Note: the PDK is modified. The flow below ran on ASAP7 with modified .lib files, in which the cells' delays, pin capacitances and power were randomly rescaled. The results are therefore not those of the original ASAP7. The other PDK files (.lef, .gds, wire RC) are unchanged.

`src/rtl/vreg_file.sv`:
```
// Vector register file: two registered read ports, one element-masked write port,
// a per-register busy scoreboard and a sequenced clear-all sweep.
// Optional feature macro: VREG_BYPASS_EN forwards a same-cycle accepted write to the read ports.
module vreg_file #(
    parameter  int VLEN = 256,
    parameter  int NREG = 8,
    parameter  int ELEN = 32,
    localparam int AW   = $clog2(NREG),
    localparam int NE   = VLEN / ELEN
) (
    input  logic            RST,
    input  logic            CLK_DC,
    input  logic            RE,
    input  logic [AW-1:0]   A1,
    input  logic [AW-1:0]   A2,
    input  logic            WE,
    input  logic [AW-1:0]   A3,
    input  logic [VLEN-1:0] WB,
    input  logic [NE-1:0]   WMASK,
    input  logic            ISS_EN,
    input  logic [AW-1:0]   ISS_RD,
    input  logic            CLR_REQ,
    output logic [VLEN-1:0] RD1,
    output logic [VLEN-1:0] RD2,
    output logic            RD1_BUSY,
    output logic            RD2_BUSY,
    output logic            CLR_BUSY
);

    // Request semantics: WE and ISS_EN are single-cycle strobes with no back-pressure.
    // They are accepted on any rising edge where CLR_BUSY is low and silently dropped
    // while it is high; CLR_REQ is only honoured while CLR_BUSY is low.

    typedef enum logic {
        IDLE  = 1'b0,
        SWEEP = 1'b1
    } state_t;

    localparam logic [AW-1:0] LAST_IDX = AW'(NREG - 1);

    state_t          state, state_nxt;
    logic [AW-1:0]   idx, idx_nxt;

    logic [VLEN-1:0] regs [NREG];
    logic [NREG-1:0] busy;

    logic            wr_acc;
    logic            iss_acc;
    logic [VLEN-1:0] merged_wr;
    logic [VLEN-1:0] rd1_nxt, rd2_nxt;
    logic            rd1_busy_nxt, rd2_busy_nxt;

    // CLR_BUSY is the FSM state bit itself, so it doubles as the state debug view.
    assign CLR_BUSY = (state == SWEEP);
    assign wr_acc   = WE && (state == IDLE);
    assign iss_acc  = ISS_EN && (state == IDLE);

    always_comb begin
        merged_wr = regs[A3];
        for (int e = 0; e < NE; e++) begin
            if (WMASK[e]) begin
                merged_wr[e*ELEN +: ELEN] = WB[e*ELEN +: ELEN];
            end
        end
    end

    always_comb begin
        state_nxt = state;
        idx_nxt   = idx;
        case (state)
            IDLE: begin
                if (CLR_REQ) begin
                    state_nxt = SWEEP;
                    idx_nxt   = '0;
                end
            end
            SWEEP: begin
                idx_nxt = idx + AW'(1);
                if (idx == LAST_IDX) begin
                    state_nxt = IDLE;
                    idx_nxt   = '0;
                end
            end
        endcase
    end

    always_ff @(posedge CLK_DC or negedge RST) begin
        if (!RST) begin
            state <= IDLE;
            idx   <= '0;
        end else begin
            state <= state_nxt;
            idx   <= idx_nxt;
        end
    end

    always_ff @(posedge CLK_DC or negedge RST) begin
        if (!RST) begin
            for (int r = 0; r < NREG; r++) begin
                regs[r] <= '0;
            end
        end else if (state == SWEEP) begin
            regs[idx] <= '0;
        end else if (wr_acc) begin
            regs[A3] <= merged_wr;
        end
    end

    // The issue update comes after the write clear so a same-register issue wins.
    always_ff @(posedge CLK_DC or negedge RST) begin
        if (!RST) begin
            busy <= '0;
        end else if (state == SWEEP) begin
            busy[idx] <= 1'b0;
        end else begin
            if (wr_acc) begin
                busy[A3] <= 1'b0;
            end
            if (iss_acc) begin
                busy[ISS_RD] <= 1'b1;
            end
        end
    end

    always_comb begin
        rd1_nxt      = regs[A1];
        rd2_nxt      = regs[A2];
        rd1_busy_nxt = busy[A1];
        rd2_busy_nxt = busy[A2];
`ifdef VREG_BYPASS_EN
        if (wr_acc && (A1 == A3)) begin
            rd1_nxt      = merged_wr;
            rd1_busy_nxt = iss_acc && (ISS_RD == A1);
        end
        if (wr_acc && (A2 == A3)) begin
            rd2_nxt      = merged_wr;
            rd2_busy_nxt = iss_acc && (ISS_RD == A2);
        end
`endif
    end

    always_ff @(posedge CLK_DC or negedge RST) begin
        if (!RST) begin
            RD1      <= '0;
            RD2      <= '0;
            RD1_BUSY <= 1'b0;
            RD2_BUSY <= 1'b0;
        end else if (RE) begin
            RD1      <= rd1_nxt;
            RD2      <= rd2_nxt;
            RD1_BUSY <= rd1_busy_nxt;
            RD2_BUSY <= rd2_busy_nxt;
        end
    end

endmodule

```
`config.mk`:
```
export PLATFORM = asap7
export DESIGN_NAME = vreg_file
export DESIGN_NICKNAME = d
export VERILOG_FILES = /design/src/rtl/vreg_file.sv
export SDC_FILE = /design/constraint.sdc
export NUM_CORES = 2
export LEC_CHECK = 0
export BC_NLDM_LIB_FILES = /design/modified/asap7sc7p5t_AO_RVT_FF_nldm_211120.lib /design/modified/asap7sc7p5t_INVBUF_RVT_FF_nldm_220122.lib /design/modified/asap7sc7p5t_OA_RVT_FF_nldm_211120.lib /design/modified/asap7sc7p5t_SIMPLE_RVT_FF_nldm_211120.lib /design/modified/asap7sc7p5t_SEQ_RVT_FF_nldm_220123.lib
export BUFFER_PORTS_ARGS = -buffer_cell BUFx4_ASAP7_75t_R
export CORE_ASPECT_RATIO = 1.2
export CORE_UTILIZATION = 40
export CORNER = BC
export DETAILED_ROUTE_END_ITERATION = 12
export PLACE_DENSITY = 0.68
export SYNTH_ARGS = -nofsm -noshare
export SYNTH_HDL_FRONTEND = slang
export SYNTH_SLANG_ARGS = --single-unit
```
`constraint.sdc`:
```
# times in ps, capacitances in fF
create_clock -name CLK_DC -period 320 [get_ports CLK_DC]
set_clock_uncertainty 20 [all_clocks]
set_input_delay 16 -clock CLK_DC [delete_from_list [all_inputs] [get_ports CLK_DC]]
set_output_delay 16 -clock CLK_DC [all_outputs]
set_load 0.5 [all_outputs]
```
`asap7_excerpts/config.mk`:
```
# Excerpt of asap7/config.mk
# A value set with ?= is a default, which the design's own settings replace.
export DONT_USE_CELLS          = *x1p*_ASAP7* *xp*_ASAP7*
export DONT_USE_CELLS          += SDF* ICG*
export IO_PLACER_H             ?= M4
export IO_PLACER_V             ?= M5
export PLACE_DENSITY ?= 0.60
export MIN_ROUTING_LAYER       ?= M2
export MIN_CLK_ROUTING_LAYER   ?= M4
export MAX_ROUTING_LAYER       ?= M7
```
`asap7_excerpts/tech.lef`:
```
# Excerpt of asap7/lef/asap7_tech_1x_201209.lef
LAYER M2
  TYPE ROUTING ;
  DIRECTION HORIZONTAL ;
  WIDTH 0.018 ;
  PITCH 0.045 0.036 ;
END M2
LAYER M3
  TYPE ROUTING ;
  DIRECTION VERTICAL ;
  PITCH 0.036 ;
  WIDTH 0.018 ;
END M3
LAYER M4
  TYPE ROUTING ;
  DIRECTION HORIZONTAL ;
  PITCH 0.048 ;
  WIDTH 0.024 ;
END M4
LAYER M5
  TYPE ROUTING ;
  DIRECTION VERTICAL ;
  PITCH 0.048 ;
  WIDTH 0.024 ;
END M5
LAYER M6
  TYPE ROUTING ;
  DIRECTION HORIZONTAL ;
  PITCH 0.064 ;
  WIDTH 0.032 ;
END M6
LAYER M7
  TYPE ROUTING ;
  DIRECTION VERTICAL ;
  PITCH 0.064 ;
  WIDTH 0.032 ;
  TYPE ROUTING ;
  DIRECTION VERTICAL ;
END M7
# Excerpt of asap7/lef/asap7sc7p5t_28_R_1x_220121a.lef
SITE asap7sc7p5t
  CLASS CORE ;
  SIZE 0.054 BY 0.270 ;
END asap7sc7p5t
```
`asap7_excerpts/setRC.tcl`:
```
# Excerpt of asap7/setRC.tcl
# kohm/um and fF/um, for estimates until the routed wires are extracted.
set_layer_rc -layer M2 -resistance 4.62311E-02 -capacitance 1.84542E-01
set_layer_rc -layer M3 -resistance 3.63251E-02 -capacitance 1.53955E-01
set_layer_rc -layer M4 -resistance 2.03083E-02 -capacitance 1.89434E-01
set_layer_rc -layer M5 -resistance 1.93005E-02 -capacitance 1.71593E-01
set_layer_rc -layer M6 -resistance 1.18619E-02 -capacitance 1.76146E-01
set_layer_rc -layer M7 -resistance 1.25311E-02 -capacitance 1.47030E-01
set_wire_rc -signal -resistance 3.23151E-02 -capacitance 1.73323E-01
set_wire_rc -clock -resistance 5.13971E-02 -capacitance 1.44549E-01
```
`asap7_excerpts/modified/cells.lib`:
```
/* modified .lib (not the original values) */
/* Excerpt of the modified library that the flow read. Cells: for some kinds of gate, the type with
   the most total area after synthesis. It also covers part of the worst setup path after synthesis.
   Delay tables are given for some arcs of that path, cut to the rows and columns near its slews and
   loads. Of an arc's conditions, only those that set its delay on the path are kept. The other
   tables are samples, cut to their first index points. All files have the units and conditions of
   the first. Everything else is left out. */
/* /design/modified/asap7sc7p5t_AO_RVT_FF_nldm_211120.lib (modified) */
library (asap7sc7p5t_AO_RVT_FF_nldm_211120) {
  delay_model : table_lookup;
  capacitive_load_unit (1,ff);
  leakage_power_unit : "1pW";
  time_unit : "1ps";
  voltage_unit : "1V";
  input_threshold_pct_fall : 50;
  input_threshold_pct_rise : 50;
  nom_voltage : 0.77;
  output_threshold_pct_fall : 50;
  output_threshold_pct_rise : 50;
  slew_lower_threshold_pct_fall : 10;
  slew_lower_threshold_pct_rise : 10;
  slew_upper_threshold_pct_fall : 90;
  slew_upper_threshold_pct_rise : 90;
  lu_table_template (delay_template_7x7_x1) {
    variable_1 : input_net_transition;
    variable_2 : total_output_net_capacitance;
  }
  cell (AO21x1_ASAP7_75t_R) {
    area : 0.08748;
    leakage_power () {
      value : 161.57;
    }
    pin (Y) {
      direction : output;
      function : "(A1 * A2) + (B)";
      timing () {
        related_pin : "B";
        timing_sense : positive_unate;
        timing_type : combinational;
        when : "(!A1 * A2)";
        cell_rise (delay_template_7x7_x1) {
          index_1 ("10, 20");
          index_2 ("0.72, 1.44");
          values ( \
            "11.0036, 12.9627", \
            "12.9766, 14.9763" \
          );
        }
      }
    }
    pin (A1) {
      direction : input;
      capacitance : 0.539407;
    }
    pin (A2) {
      direction : input;
      capacitance : 0.551731;
    }
    pin (B) {
      direction : input;
      capacitance : 0.551983;
    }
  }
}
/* /design/modified/asap7sc7p5t_INVBUF_RVT_FF_nldm_220122.lib (modified) */
library (asap7sc7p5t_INVBUF_RVT_FF_nldm_211120) {
  lu_table_template (delay_template_7x7_x1) {
    variable_1 : input_net_transition;
    variable_2 : total_output_net_capacitance;
  }
  cell (BUFx2_ASAP7_75t_R) {
    area : 0.0729;
    leakage_power () {
      value : 118.291;
    }
    pin (Y) {
      direction : output;
      function : "A";
      timing () {
        related_pin : "A";
        timing_sense : positive_unate;
        timing_type : combinational;
        cell_rise (delay_template_7x7_x1) {
          index_1 ("5, 10, 20, 40");
          index_2 ("1.44, 2.88, 5.76, 11.52");
          values ( \
            "12.448, 14.6914, 18.6695, 26.1967", \
            "13.9437, 16.1814, 20.1619, 27.6878", \
            "16.5945, 18.8182, 22.7886, 30.3134", \
            "20.1932, 22.4885, 26.472, 34.0685" \
          );
        }
      }
    }
    pin (A) {
      direction : input;
      capacitance : 0.652057;
    }
  }
  cell (INVx1_ASAP7_75t_R) {
    area : 0.04374;
    leakage_power () {
      value : 81.8667;
    }
    pin (Y) {
      direction : output;
      function : "!A";
      timing () {
        related_pin : "A";
        timing_sense : negative_unate;
        timing_type : combinational;
        cell_rise (delay_template_7x7_x1) {
          index_1 ("20, 40");
          index_2 ("2.88, 5.76, 11.52");
          values ( \
            "24.1115, 35.5169, 58.0675", \
            "32.1611, 45.9129, 68.821" \
          );
        }
      }
    }
    pin (A) {
      direction : input;
      capacitance : 0.690553;
    }
  }
}
/* /design/modified/asap7sc7p5t_OA_RVT_FF_nldm_211120.lib (modified) */
library (asap7sc7p5t_OA_RVT_FF_nldm_211120) {
  lu_table_template (delay_template_7x7_x1) {
    variable_1 : input_net_transition;
    variable_2 : total_output_net_capacitance;
  }
  power_lut_template (power_template_7x7_x1) {
    variable_1 : input_transition_time;
    variable_2 : total_output_net_capacitance;
  }
  cell (OA211x2_ASAP7_75t_R) {
    area : 0.11664;
    leakage_power () {
      value : 270.28;
    }
    pin (Y) {
      direction : output;
      function : "(A1 * B * C) + (A2 * B * C)";
      timing () {
        related_pin : "A1";
        timing_sense : positive_unate;
        timing_type : combinational;
        cell_rise (delay_template_7x7_x1) {
          index_1 ("5, 10");
          index_2 ("1.44, 2.88");
          values ( \
            "21.6821, 24.9127", \
            "23.2721, 26.3956" \
          );
        }
      }
      internal_power () {
        related_pin : "C";
        when : "(!A1 * A2 * B)";
        rise_power (power_template_7x7_x1) {
          index_1 ("5, 10");
          index_2 ("1.44, 2.88");
          values ( \
            "0.357969, 0.367327", \
            "0.354649, 0.363691" \
          );
        }
      }
    }
    pin (A1) {
      direction : input;
      capacitance : 0.443756;
    }
    pin (A2) {
      direction : input;
      capacitance : 0.467744;
    }
    pin (B) {
      direction : input;
      capacitance : 0.358354;
    }
    pin (C) {
      direction : input;
      capacitance : 0.366754;
    }
  }
}
/* /design/modified/asap7sc7p5t_SIMPLE_RVT_FF_nldm_211120.lib (modified) */
library (asap7sc7p5t_SIMPLE_RVT_FF_nldm_250407) {
  lu_table_template (delay_template_7x7) {
    variable_1 : input_net_transition;
    variable_2 : total_output_net_capacitance;
  }
  power_lut_template (power_template_7x7) {
    variable_1 : input_transition_time;
    variable_2 : total_output_net_capacitance;
  }
  cell (AND3x1_ASAP7_75t_R) {
    area : 0.08748;
    cell_leakage_power : 100.592;
    leakage_power () {
      value : 100.592;
    }
    pin (Y) {
      direction : output;
      function : "(A * B * C)";
      timing () {
        related_pin : "C";
        timing_sense : positive_unate;
        timing_type : combinational;
        cell_rise (delay_template_7x7) {
          index_1 ("10, 20, 40");
          index_2 ("0.72, 1.44");
          values ( \
            "26.706, 30.6064", \
            "28.5039, 32.4174", \
            "31.0946, 35.1174" \
          );
        }
      }
    }
    pin (A) {
      direction : input;
      capacitance : 0.738254;
    }
    pin (B) {
      direction : input;
      capacitance : 0.692065;
    }
    pin (C) {
      direction : input;
      capacitance : 0.729321;
    }
  }
  cell (NAND2x1_ASAP7_75t_R) {
    area : 0.08748;
    cell_leakage_power : 157.729;
    leakage_power () {
      value : 157.729;
    }
    pin (Y) {
      direction : output;
      function : "(!A) + (!B)";
      timing () {
        related_pin : "A";
        timing_sense : negative_unate;
        timing_type : combinational;
        cell_rise (delay_template_7x7) {
          index_1 ("5, 10, 20");
          index_2 ("0.72, 1.44, 2.88");
          values ( \
            "6.7468, 8.48876, 11.8749", \
            "8.17276, 9.92513, 13.3343", \
            "10.696, 12.7811, 16.3247" \
          );
        }
      }
      internal_power () {
        related_pin : "B";
        rise_power (power_template_7x7) {
          index_1 ("5, 10, 20");
          index_2 ("0.72, 1.44, 2.88");
          values ( \
            "0.235683, 0.257677, 0.277802", \
            "0.214957, 0.234039, 0.256235", \
            "0.207629, 0.219045, 0.23436" \
          );
        }
      }
    }
    pin (A) {
      direction : input;
      capacitance : 1.0574;
    }
    pin (B) {
      direction : input;
      capacitance : 1.05894;
    }
  }
  cell (NOR2x1_ASAP7_75t_R) {
    area : 0.08748;
    cell_leakage_power : 56.8824;
    leakage_power () {
      value : 56.8824;
    }
    pin (Y) {
      direction : output;
      function : "(!A * !B)";
      timing () {
        related_pin : "A";
        timing_sense : negative_unate;
        timing_type : combinational;
        cell_rise (delay_template_7x7) {
          index_1 ("5, 10");
          index_2 ("0.72, 1.44, 2.88");
          values ( \
            "5.76612, 7.3715, 10.5114", \
            "6.80184, 8.45846, 11.6141" \
          );
        }
      }
    }
    pin (A) {
      direction : input;
      capacitance : 0.871552;
    }
    pin (B) {
      direction : input;
      capacitance : 0.883352;
    }
  }
  cell (OR4x1_ASAP7_75t_R) {
    area : 0.10206;
    pin (Y) {
      direction : output;
      function : "(A) + (B) + (C) + (D)";
      timing () {
        related_pin : "D";
        timing_sense : positive_unate;
        timing_type : combinational;
        cell_rise (delay_template_7x7) {
          index_1 ("40, 80, 160");
          index_2 ("0.72, 1.44");
          values ( \
            "17.096, 19.0954", \
            "20.8853, 22.9373", \
            "25.2362, 27.3654" \
          );
        }
      }
    }
    pin (A) {
      direction : input;
      capacitance : 0.479559;
    }
    pin (B) {
      direction : input;
      capacitance : 0.447961;
    }
    pin (C) {
      direction : input;
      capacitance : 0.447004;
    }
    pin (D) {
      direction : input;
      capacitance : 0.460223;
    }
  }
  cell (OR5x1_ASAP7_75t_R) {
    area : 0.11664;
    cell_leakage_power : 130.684;
    leakage_power () {
      value : 130.684;
    }
    pin (Y) {
      direction : output;
      function : "(A) + (B) + (C) + (D) + (E)";
    }
    pin (A) {
      direction : input;
      capacitance : 0.414158;
    }
    pin (B) {
      direction : input;
      capacitance : 0.381409;
    }
    pin (C) {
      direction : input;
      capacitance : 0.379946;
    }
    pin (D) {
      direction : input;
      capacitance : 0.380242;
    }
    pin (E) {
      direction : input;
      capacitance : 0.410004;
    }
  }
  cell (TIEHIx1_ASAP7_75t_R) {
    area : 0.04374;
    cell_leakage_power : 1.54807;
    leakage_power () {
      value : 1.54807;
    }
    pin (H) {
      direction : output;
      function : "1";
    }
  }
  cell (XOR2x2_ASAP7_75t_R) {
    area : 0.16038;
    cell_leakage_power : 230.271;
    leakage_power () {
      value : 230.271;
    }
    pin (Y) {
      direction : output;
      function : "(A * !B) + (!A * B)";
      timing () {
        related_pin : "A";
        timing_sense : non_unate;
        timing_type : combinational;
        cell_rise (delay_template_7x7) {
          index_1 ("5, 10");
          index_2 ("1.44, 2.88");
          values ( \
            "22.7668, 25.3148", \
            "24.2129, 26.765" \
          );
        }
      }
    }
    pin (A) {
      direction : input;
      capacitance : 0.756828;
    }
    pin (B) {
      direction : input;
      capacitance : 0.822122;
    }
  }
}
/* /design/modified/asap7sc7p5t_SEQ_RVT_FF_nldm_220123.lib (modified) */
library (asap7sc7p5t_SEQ_RVT_FF_nldm_220123) {
  lu_table_template (delay_template_7x7) {
    variable_1 : input_net_transition;
    variable_2 : total_output_net_capacitance;
  }
  power_lut_template (passive_power_template_7x1) {
    variable_1 : input_transition_time;
  }
  cell (DFFASRHQNx1_ASAP7_75t_R) {
    area : 0.37908;
    leakage_power () {
      value : 429.01;
    }
    pin (QN) {
      direction : output;
      function : "IQN";
      timing () {
        related_pin : "CLK";
        timing_sense : non_unate;
        timing_type : rising_edge;
        cell_fall (delay_template_7x7) {
          index_1 ("5, 10");
          index_2 ("1.44, 2.88, 5.76");
          values ( \
            "54.5949, 63.1214, 76.1264", \
            "56.6702, 65.1976, 78.1986" \
          );
        }
      }
    }
    pin (CLK) {
      direction : input;
      capacitance : 0.548436;
      internal_power () {
        when : "(!D * !RESETN * !SETN * !QN)";
        rise_power (passive_power_template_7x1) {
          index_1 ("5, 10");
          values ( \
            "0.424815, 0.418668" \
          );
        }
      }
    }
    pin (D) {
      direction : input;
      capacitance : 0.679538;
    }
    pin (RESETN) {
      direction : input;
      capacitance : 0.875171;
    }
    pin (SETN) {
      direction : input;
      capacitance : 1.26926;
    }
    ff (IQN,IQNN) {
      clear : "!SETN";
      clocked_on : "CLK";
      next_state : "!D";
      preset : "!RESETN";
    }
  }
}
```
The following results are with the modified .lib, not the original.
After elaboration in Yosys (flattened, before gate mapping) --
Index checks and enable logic that the tools add are counted.
Operators by class: add/sub/neg operators 1, order comparisons 14, equality and inequality tests 2, muxes and demuxes 44, bitwise operators 12, reductions and logical operators 8
Operator list (number):
- 2-to-1 mux 2048 bit | 2
- binary-select mux 256 bit (select 3 bit) | 3
- AND 2048 bit | 1
- bitwise mux 2048 bit | 1
- 2-to-1 mux 256 bit | 8
- inverter 2048 bit | 1
- demux 256 bit (select 3 bit) | 2
- 2-to-1 mux 32 bit | 8
- 2-to-1 mux 8 bit | 4
- less-than comparator 3 x 4 -> 1 bit, second input constant | 5
- AND 8 bit | 2
- greater-or-equal comparator 4 bit, second input constant | 4
- inverter 3 -> 4 bit | 4
- inverter 8 bit | 2
- demux 1 bit (select 3 bit) | 3
- greater-or-equal comparator 3 x 1 -> 1 bit, second input constant | 3
- less-than comparator 4 x 1 -> 1 bit, second input constant | 2
- bitwise OR 8 bit | 1
- logical AND 1 bit | 7
- 2-to-1 mux 1 bit | 7
- binary-select mux 1 bit (select 3 bit) | 2
- 2-to-1 mux 3 bit | 2
- one-hot mux 3 bit (2 select lines) | 1
- adder 3 x 1 -> 3 bit, second input constant | 1
- 5 further kinds | 5
Storage, ports and cells: flip-flop bits (word level) 2574, input port bits 282, output and inout port bits 515, logic and storage cells 96

Depth between registers and ports, before layout --
depth in word-level cells 11, mapped depth 9, mapped depth without buffers 5

Worst setup path before layout --
OpenSTA, ideal clock, no wires.
path type register to register, from register idx[0], to register regs[1508] in the netlist's numbering, setup time 19.9 ps, data arrival time 221.6 ps, data required time 280.1 ps, setup slack 58.6 ps, cell stages (with the launch flop) 8, path buffers 3, clock period less this slack 261.4 ps, cell sequence DFFASRHQNx1 INVx1 OR4x1 BUFx2 BUFx2 BUFx2 AND3x1 AO21x1
Between the ends: longest elaborated chain between the ends 8, elaborated cells on any way between the ends 9, classes of those cells 2 x order compare; 3 x mux; 3 x bitwise; 1 x reduce/logical
Ends and longest elaborated chain:
- from (decl) | RTL line 42 | logic [AW-1:0] idx, idx_nxt;
- from (signal assigned) | RTL line 93 | idx <= idx_nxt;
- inverter 3 -> 4 bit (implied by the code) * | RTL line 103 | regs[idx] <= '0;
- greater-or-equal comparator 4 bit (implied by the code) or less-than comparator 4 x 1 -> 1 bit (tied branches) | RTL line 103
- logical AND 1 bit (implied by the code) | RTL line 103
- 2-to-1 mux 256 bit (implied by the code) | RTL line 103
- demux 256 bit (select 3 bit) * | RTL line 103
- inverter 2048 bit (no source line) *
- AND 2048 bit (no source line) *
- 2-to-1 mux 2048 bit * | RTL line 102 | end else if (state == SWEEP) begin
- to (signal, indexed assignment) | RTL line 105 | regs[A3] <= merged_wr;
- to (decl) | RTL line 44 | logic [VLEN-1:0] regs [NREG];
Every way passes the cells marked *; elsewhere a longest branch is shown, timed or not. A chain may end at the register's enable or synchronous reset.

Final worst setup path --
from input port A1[0], to register RD1[81]
Between the ends: longest elaborated chain between the ends 4
Ends and longest elaborated chain:
- from (decl) | RTL line 14 | input logic [AW-1:0] A1,
- inverter 3 -> 4 bit (implied by the code) | RTL line 126 | rd1_nxt = regs[A1];
- binary-select mux 256 bit (select 3 bit) | RTL line 126
- 2-to-1 mux 256 bit (implied by the code) (2 in a row) | RTL line 126
- to (signal assigned) | RTL line 149 | RD1 <= rd1_nxt;
- to (decl) | RTL line 23 | output logic [VLEN-1:0] RD1,
Every way passes these cells. The select of a mux whose other input is x is not followed.

The excerpt's cells in the synthesized netlist --
Instances and area:
- DFFASRHQNx1 | number 2574, area of all instances 975.752 um2
- OA211x2 | number 2332, area of all instances 272.004 um2
- NAND2x1 | number 2457, area of all instances 214.938 um2
- AO21x1 | number 1952, area of all instances 170.761 um2
- BUFx2 | number 1651, area of all instances 120.358 um2
- INVx1 | number 2413, area of all instances 105.545 um2
- NOR2x1 | number 1145, area of all instances 100.165 um2
- AND3x1 | number 518, area of all instances 45.315 um2
- OR5x1 | number 128, area of all instances 14.930 um2
- OR4x1 | number 3, area of all instances 0.306 um2
- XOR2x2 | number 1, area of all instances 0.160 um2
- TIEHIx1 | number 1, area of all instances 0.044 um2
- types not in the excerpt (26) | number 2982, area of all instances 389.096 um2
- total | number 18157, area of all instances 2409.374 um2

Worst setup path after synthesis, arc by arc --
OpenSTA, ideal clock, no wires.
Launch: path type register to register, clock arrival at the launching flip-flop 0.0 ps
Arcs:
- DFFASRHQNx1 | arc CLK->QN, edge in and out rise->fall, input transition 0.0 ps, fanout 5, load 3.18 fF, cell delay 62.4 ps, output arrival 62.4 ps
- INVx1 | arc A->Y, edge in and out fall->rise, input transition 38.2 ps, fanout 7, load 4.30 fF, cell delay 38.1 ps, output arrival 100.5 ps
- OR4x1 | arc D->Y, edge in and out rise->rise, input transition 50.1 ps, fanout 1, load 0.65 fF, cell delay 17.9 ps, output arrival 118.4 ps
- BUFx2 | arc A->Y, edge in and out rise->rise, input transition 7.1 ps, fanout 5, load 3.26 fF, cell delay 15.8 ps, output arrival 134.2 ps
- BUFx2 | arc A->Y, edge in and out rise->rise, input transition 12.4 ps, fanout 10, load 7.06 fF, cell delay 22.5 ps, output arrival 156.7 ps
- BUFx2 | arc A->Y, edge in and out rise->rise, input transition 23.1 ps, fanout 10, load 7.29 fF, cell delay 25.4 ps, output arrival 182.1 ps
- AND3x1 | arc C->Y, edge in and out rise->rise, input transition 24.0 ps, fanout 1, load 0.55 fF, cell delay 28.1 ps, output arrival 210.1 ps
- AO21x1 | arc B->Y, edge in and out rise->rise, input transition 12.7 ps, fanout 1, load 0.68 fF, cell delay 11.4 ps, output arrival 221.6 ps
End of the path: data arrival time 221.6 ps, data required time 280.1 ps, setup slack 58.6 ps

The following results are with the modified .lib, not the original.
==> results by stage <==
Logic synthesis:
- The cell area after synthesis is approximately 0.0024 mm2.
- In the synthesized netlist, the number of instances is around 18000.
- In this run the mean area of a mapped cell was ~0.13 um2.
- The share of flip-flops with an asynchronous set or reset after synthesis is 1.00.
- The synthesized design contains between 2000 and 3000 register bits.
- For this run, the number of Yosys warnings is 1.
- The count of distinct cell types in the synthesized netlist is 38.
- Of the synthesized area, sequential elements account for 0.405.
- In the synthesized netlist the dominant register cell turns out to be DFFASRHQNx1.

Clock network:
- The clock buffer count from CTS is ~140.
- Clock tree synthesis selected as its root buffer the cell BUFx16f.
- The source-to-sink clock delay at the later pin of the worst-skew pair is roughly 110 ps.
- The CTS tree is built.
- The clock drives between 2000 and 3000 sinks.
- The clock passes through at most 4 buffers.
- The clock-pin transition on the worst setup and hold timing paths is around 17 ps.
- The level count of the clock H-tree is 4.

Critical path:
- The worst register-to-register path has a setup slack of between 5 and 6 ps.
- Together, buffers and inverters on the worst path number 6.
- The critical path crosses 9 cells after its start point.
- The largest delay contributor family on the critical path is compound AO/OA/AOI/OAI gates.
- The cell at the slowest stage of the critical path is OA211x2.
- STA classifies the critical path endpoint as a flip-flop.
- The worst-case reg-to-reg path depth is 7.
- The startpoint of the worst register-to-register path is CLR_BUSY.
- Of all nets on the critical path, the largest fanout is 193.
- The longest individual stage delay on the worst path is about 97 ps.
- Walking the worst path, the cells encountered are BUFx2, BUFx2, BUFx2, BUFx12, BUFx2, BUFx24, OA211x2, OA33x2, OA21x2.
- The critical path is of the in -> reg type.
- Data on the critical path is required at its endpoint by between 300 and 400 ps.
- Among the stages of the critical path, the cell type that occurs most often is BUFx2.
- The critical path data arrival time is about 430 ps.
- The critical path startpoint category is a primary input.
- The endpoint of the worst-slack reg-to-reg timing path is regs[1092].

Global route:
- The total global routing track utilization is 0.168.
- Entering global routing, the biggest net connects 194 pins.
- Global routing finished with a remaining overflow of 0.
- The first global-routing pass estimated roughly 130000 um of wire.
- The via count of the first global-routing pass is 184000.

Floorplan:
- The floorplan step defined a core boundary enclosing about 0.006 mm2.
- The floorplan step defined a die boundary enclosing ~0.0063 mm2.
- For this design the top-level I/O count stands at approximately 800.
- For this configuration, the core starts out at a cell density of 0.401.
- The floorplan step set the die width to between 70 and 80 um.
- The standard-cell row count is about 310.
- The die boundary height is 87.0 um.

Place:
- Before CTS, the worst setup slack after placement is between 10 and 15 ps.
- The final estimated routing congestion in global placement is a little over 0.6.
- After legalization and detailed placement, the total HPWL measured 60100 um.
- The count of input and output buffers is around 800.
- In this run the cell area measured after placement is 0.00261 mm2.
- The cell count after placement is 21700.

Final layout:
- The antenna diode instance count is 0.
- The number of inserted filler cells in the final layout is 29100.
- The top cell types in the final layout, fill and taps aside, are BUFx2 (2840), DFFASRHQNx1 (2574), TIEHIx1 (2574).
- The relative area change from synthesis to final layout is 20.1%.
- The fraction of layout instances using a drive strength above 1 is 0.402.
- The sequential cell area is roughly 980 um2.
- The most common cell after layout, fill and taps aside is BUFx2.
- In the final layout, the multi-input gates occupy ~0.0012 mm2.
- Once layout is done, the placed cells without fillers occupy 0.00289 mm2.
- The number of nets in the finished design is about 24000.
- The count of cells in the finished layout, fillers not included, comes to 24800.
- At the end of the flow the core is filled with cells to 0.482.

Power and ir drop:
- The completed layout was analyzed and its total power is 52.8 mW.
- The worst-case IR drop observed on VDD is 7.54 mV.
- The analysis attributes to cell leakage a power of between 3000 and 4000 nW.
- The cell area power density is roughly 18000 mW/mm2.

Worst hold path:
- The type of the most critical hold path is in -> reg.
- The end point of the most critical hold path is regs[1701].
- The worst hold path was traced through 11 stages.
- The startpoint of the tightest hold check path is WB[165].

Drt:
- The average vias per placed instance is roughly 9.
- After detailed routing, the number of remaining DRC violations is 0.
- Once detail routing completed, the nets flagged for antenna violations numbered 0.
- The total iterations of the first detailed-routing run is 8.
- The routed layout has ~220k vias.
- The final routed wirelength across all metal layers is between 90000 and 100000 um.
- Dividing the detail-routed wire length by the instance count gives roughly 3.8 um.
- The first routing iteration left between 7000 and 8000 violations.

Timing:
- The max-slew violation count is 0.
- The maximum clock frequency is approximately 2900 MHz.
- The final count of hold timing violations came to 0.
- Setup repair after global routing could not meet its margin everywhere.
- The setup violation total in the final timing report is 55.
- On the final layout, the worst hold slack is around 33 ps.
- Adding up every negative setup slack in the final design gives -360 ps.
- Dividing the final minimum period by the clock period gives 1.09.
- The worst pin sits at a relative slew slack of 0.0140.
- The least setup slack across all paths after layout is -29.7 ps.
- The minimum clock period is between 300 and 400 ps.
- The slew of the pin with the lowest slew margin is ~320 ps.

Status:
- The checks that failed: setup timing.
- The flow ran to the end, but the final reports show violations.

Run:
- The reported max-cap violation count is 0.
==> final cells by class <==
cell class | instances | share of cell area
tie cells | 2574 | 0.0389
clock inverters | 53 | 0.00300
inverters | 2420 | 0.0367
clock buffers | 196 | 0.0238
flip-flops and latches | 2574 | 0.337
well taps | 944 | 0.00951
multi-input cells | 11300 | 0.411
repair buffers | 4667 | 0.140
==> what timing repair did <==
item | in CTS | in global routing
setup endpoints to repair | 0 | 265
resized for setup | 0 | 15
setup buffers | 0 | 16
hold endpoints to repair | 5147 | 0
hold buffers | 2828 | 0
==> worst register-to-register path: stages, from the launching register on <==
cell and delay, ps:
DFFASRHQNx1 63, BUFx5 26, BUFx6f 15, AND5x2 39
BUFx6f 26, BUFx6f 46, BUFx3 23, AO22x2 32
==> cells in the mapped netlist (all sizes together), types with 5 or more instances <==
cell type	number	area, um2
AO222	42	7.35
OA22	256	37.3
OA211	2332	272
AND5	8	1.98
BUF	1829	140
INV	2420	106
AND2	14	1.22
AO32	5	0.583
OA21	772	78.8
DFFASRHQN	2574	976
OR3	124	10.8
OR5	128	14.9
OA33	149	21.7
NOR2	1147	100
AND3	518	45.3
NAND2	2457	215
AO21	1952	171
AO22	1024	149
OA222	76	13.3
AO221	316	46.1
==> report_power, final <==
group | internal [mW] | total [mW] | switching, mW
combinational | 11.6 | 21.4 | 9.79
sequential | 16.9 | 19.9 | 2.98
clock | 6.43 | 11.6 | 5.13
total | 34.9 | 52.8 | 17.9
==> logic make-up (layout without fill, tap and decap cells) <==
group	count (synthesis)	count (layout)	share of synthesized area
other	1	2574	0.0000182
xor gates and xnor gates	1	1	0.0000666
DFF	2574	2574	0.405
buffers and inverters	4249	7336	0.102
AOI/OAI and AO/OA	6928	6928	0.331
and+or+nand+nor	4404	4404	0.162
==> state kept, by name, indices dropped and copies added, names as in the netlist <==
name      count
RD2_BUSY      1
CLR_BUSY      1
idx           3
RD1_BUSY      1
RD1         256
regs       2048
RD2         256
busy          8
==> worst max-delay path by stage <==
| stage | startpoint | to |
|---|---|---|
| after detailed placement | A1[0] | RD1[193] |
| after floorplan | idx[0] | regs[1508] |
| final | A1[0] | RD1[81] |
| after global routing | CLR_BUSY | regs[310] |
| after CTS | idx[0] | regs[1127] |
| after global placement | A3[0] | regs[1863] |
==> layer usage <==
metal	wire [um]	global-route usage
M2	26900	0.378
M3	44600	0.343
M4	18200	0.0661
M5	3470	0.0372
M6	70	0.000458
M7	50	0.000673
(Power assumes the default switching activity.)
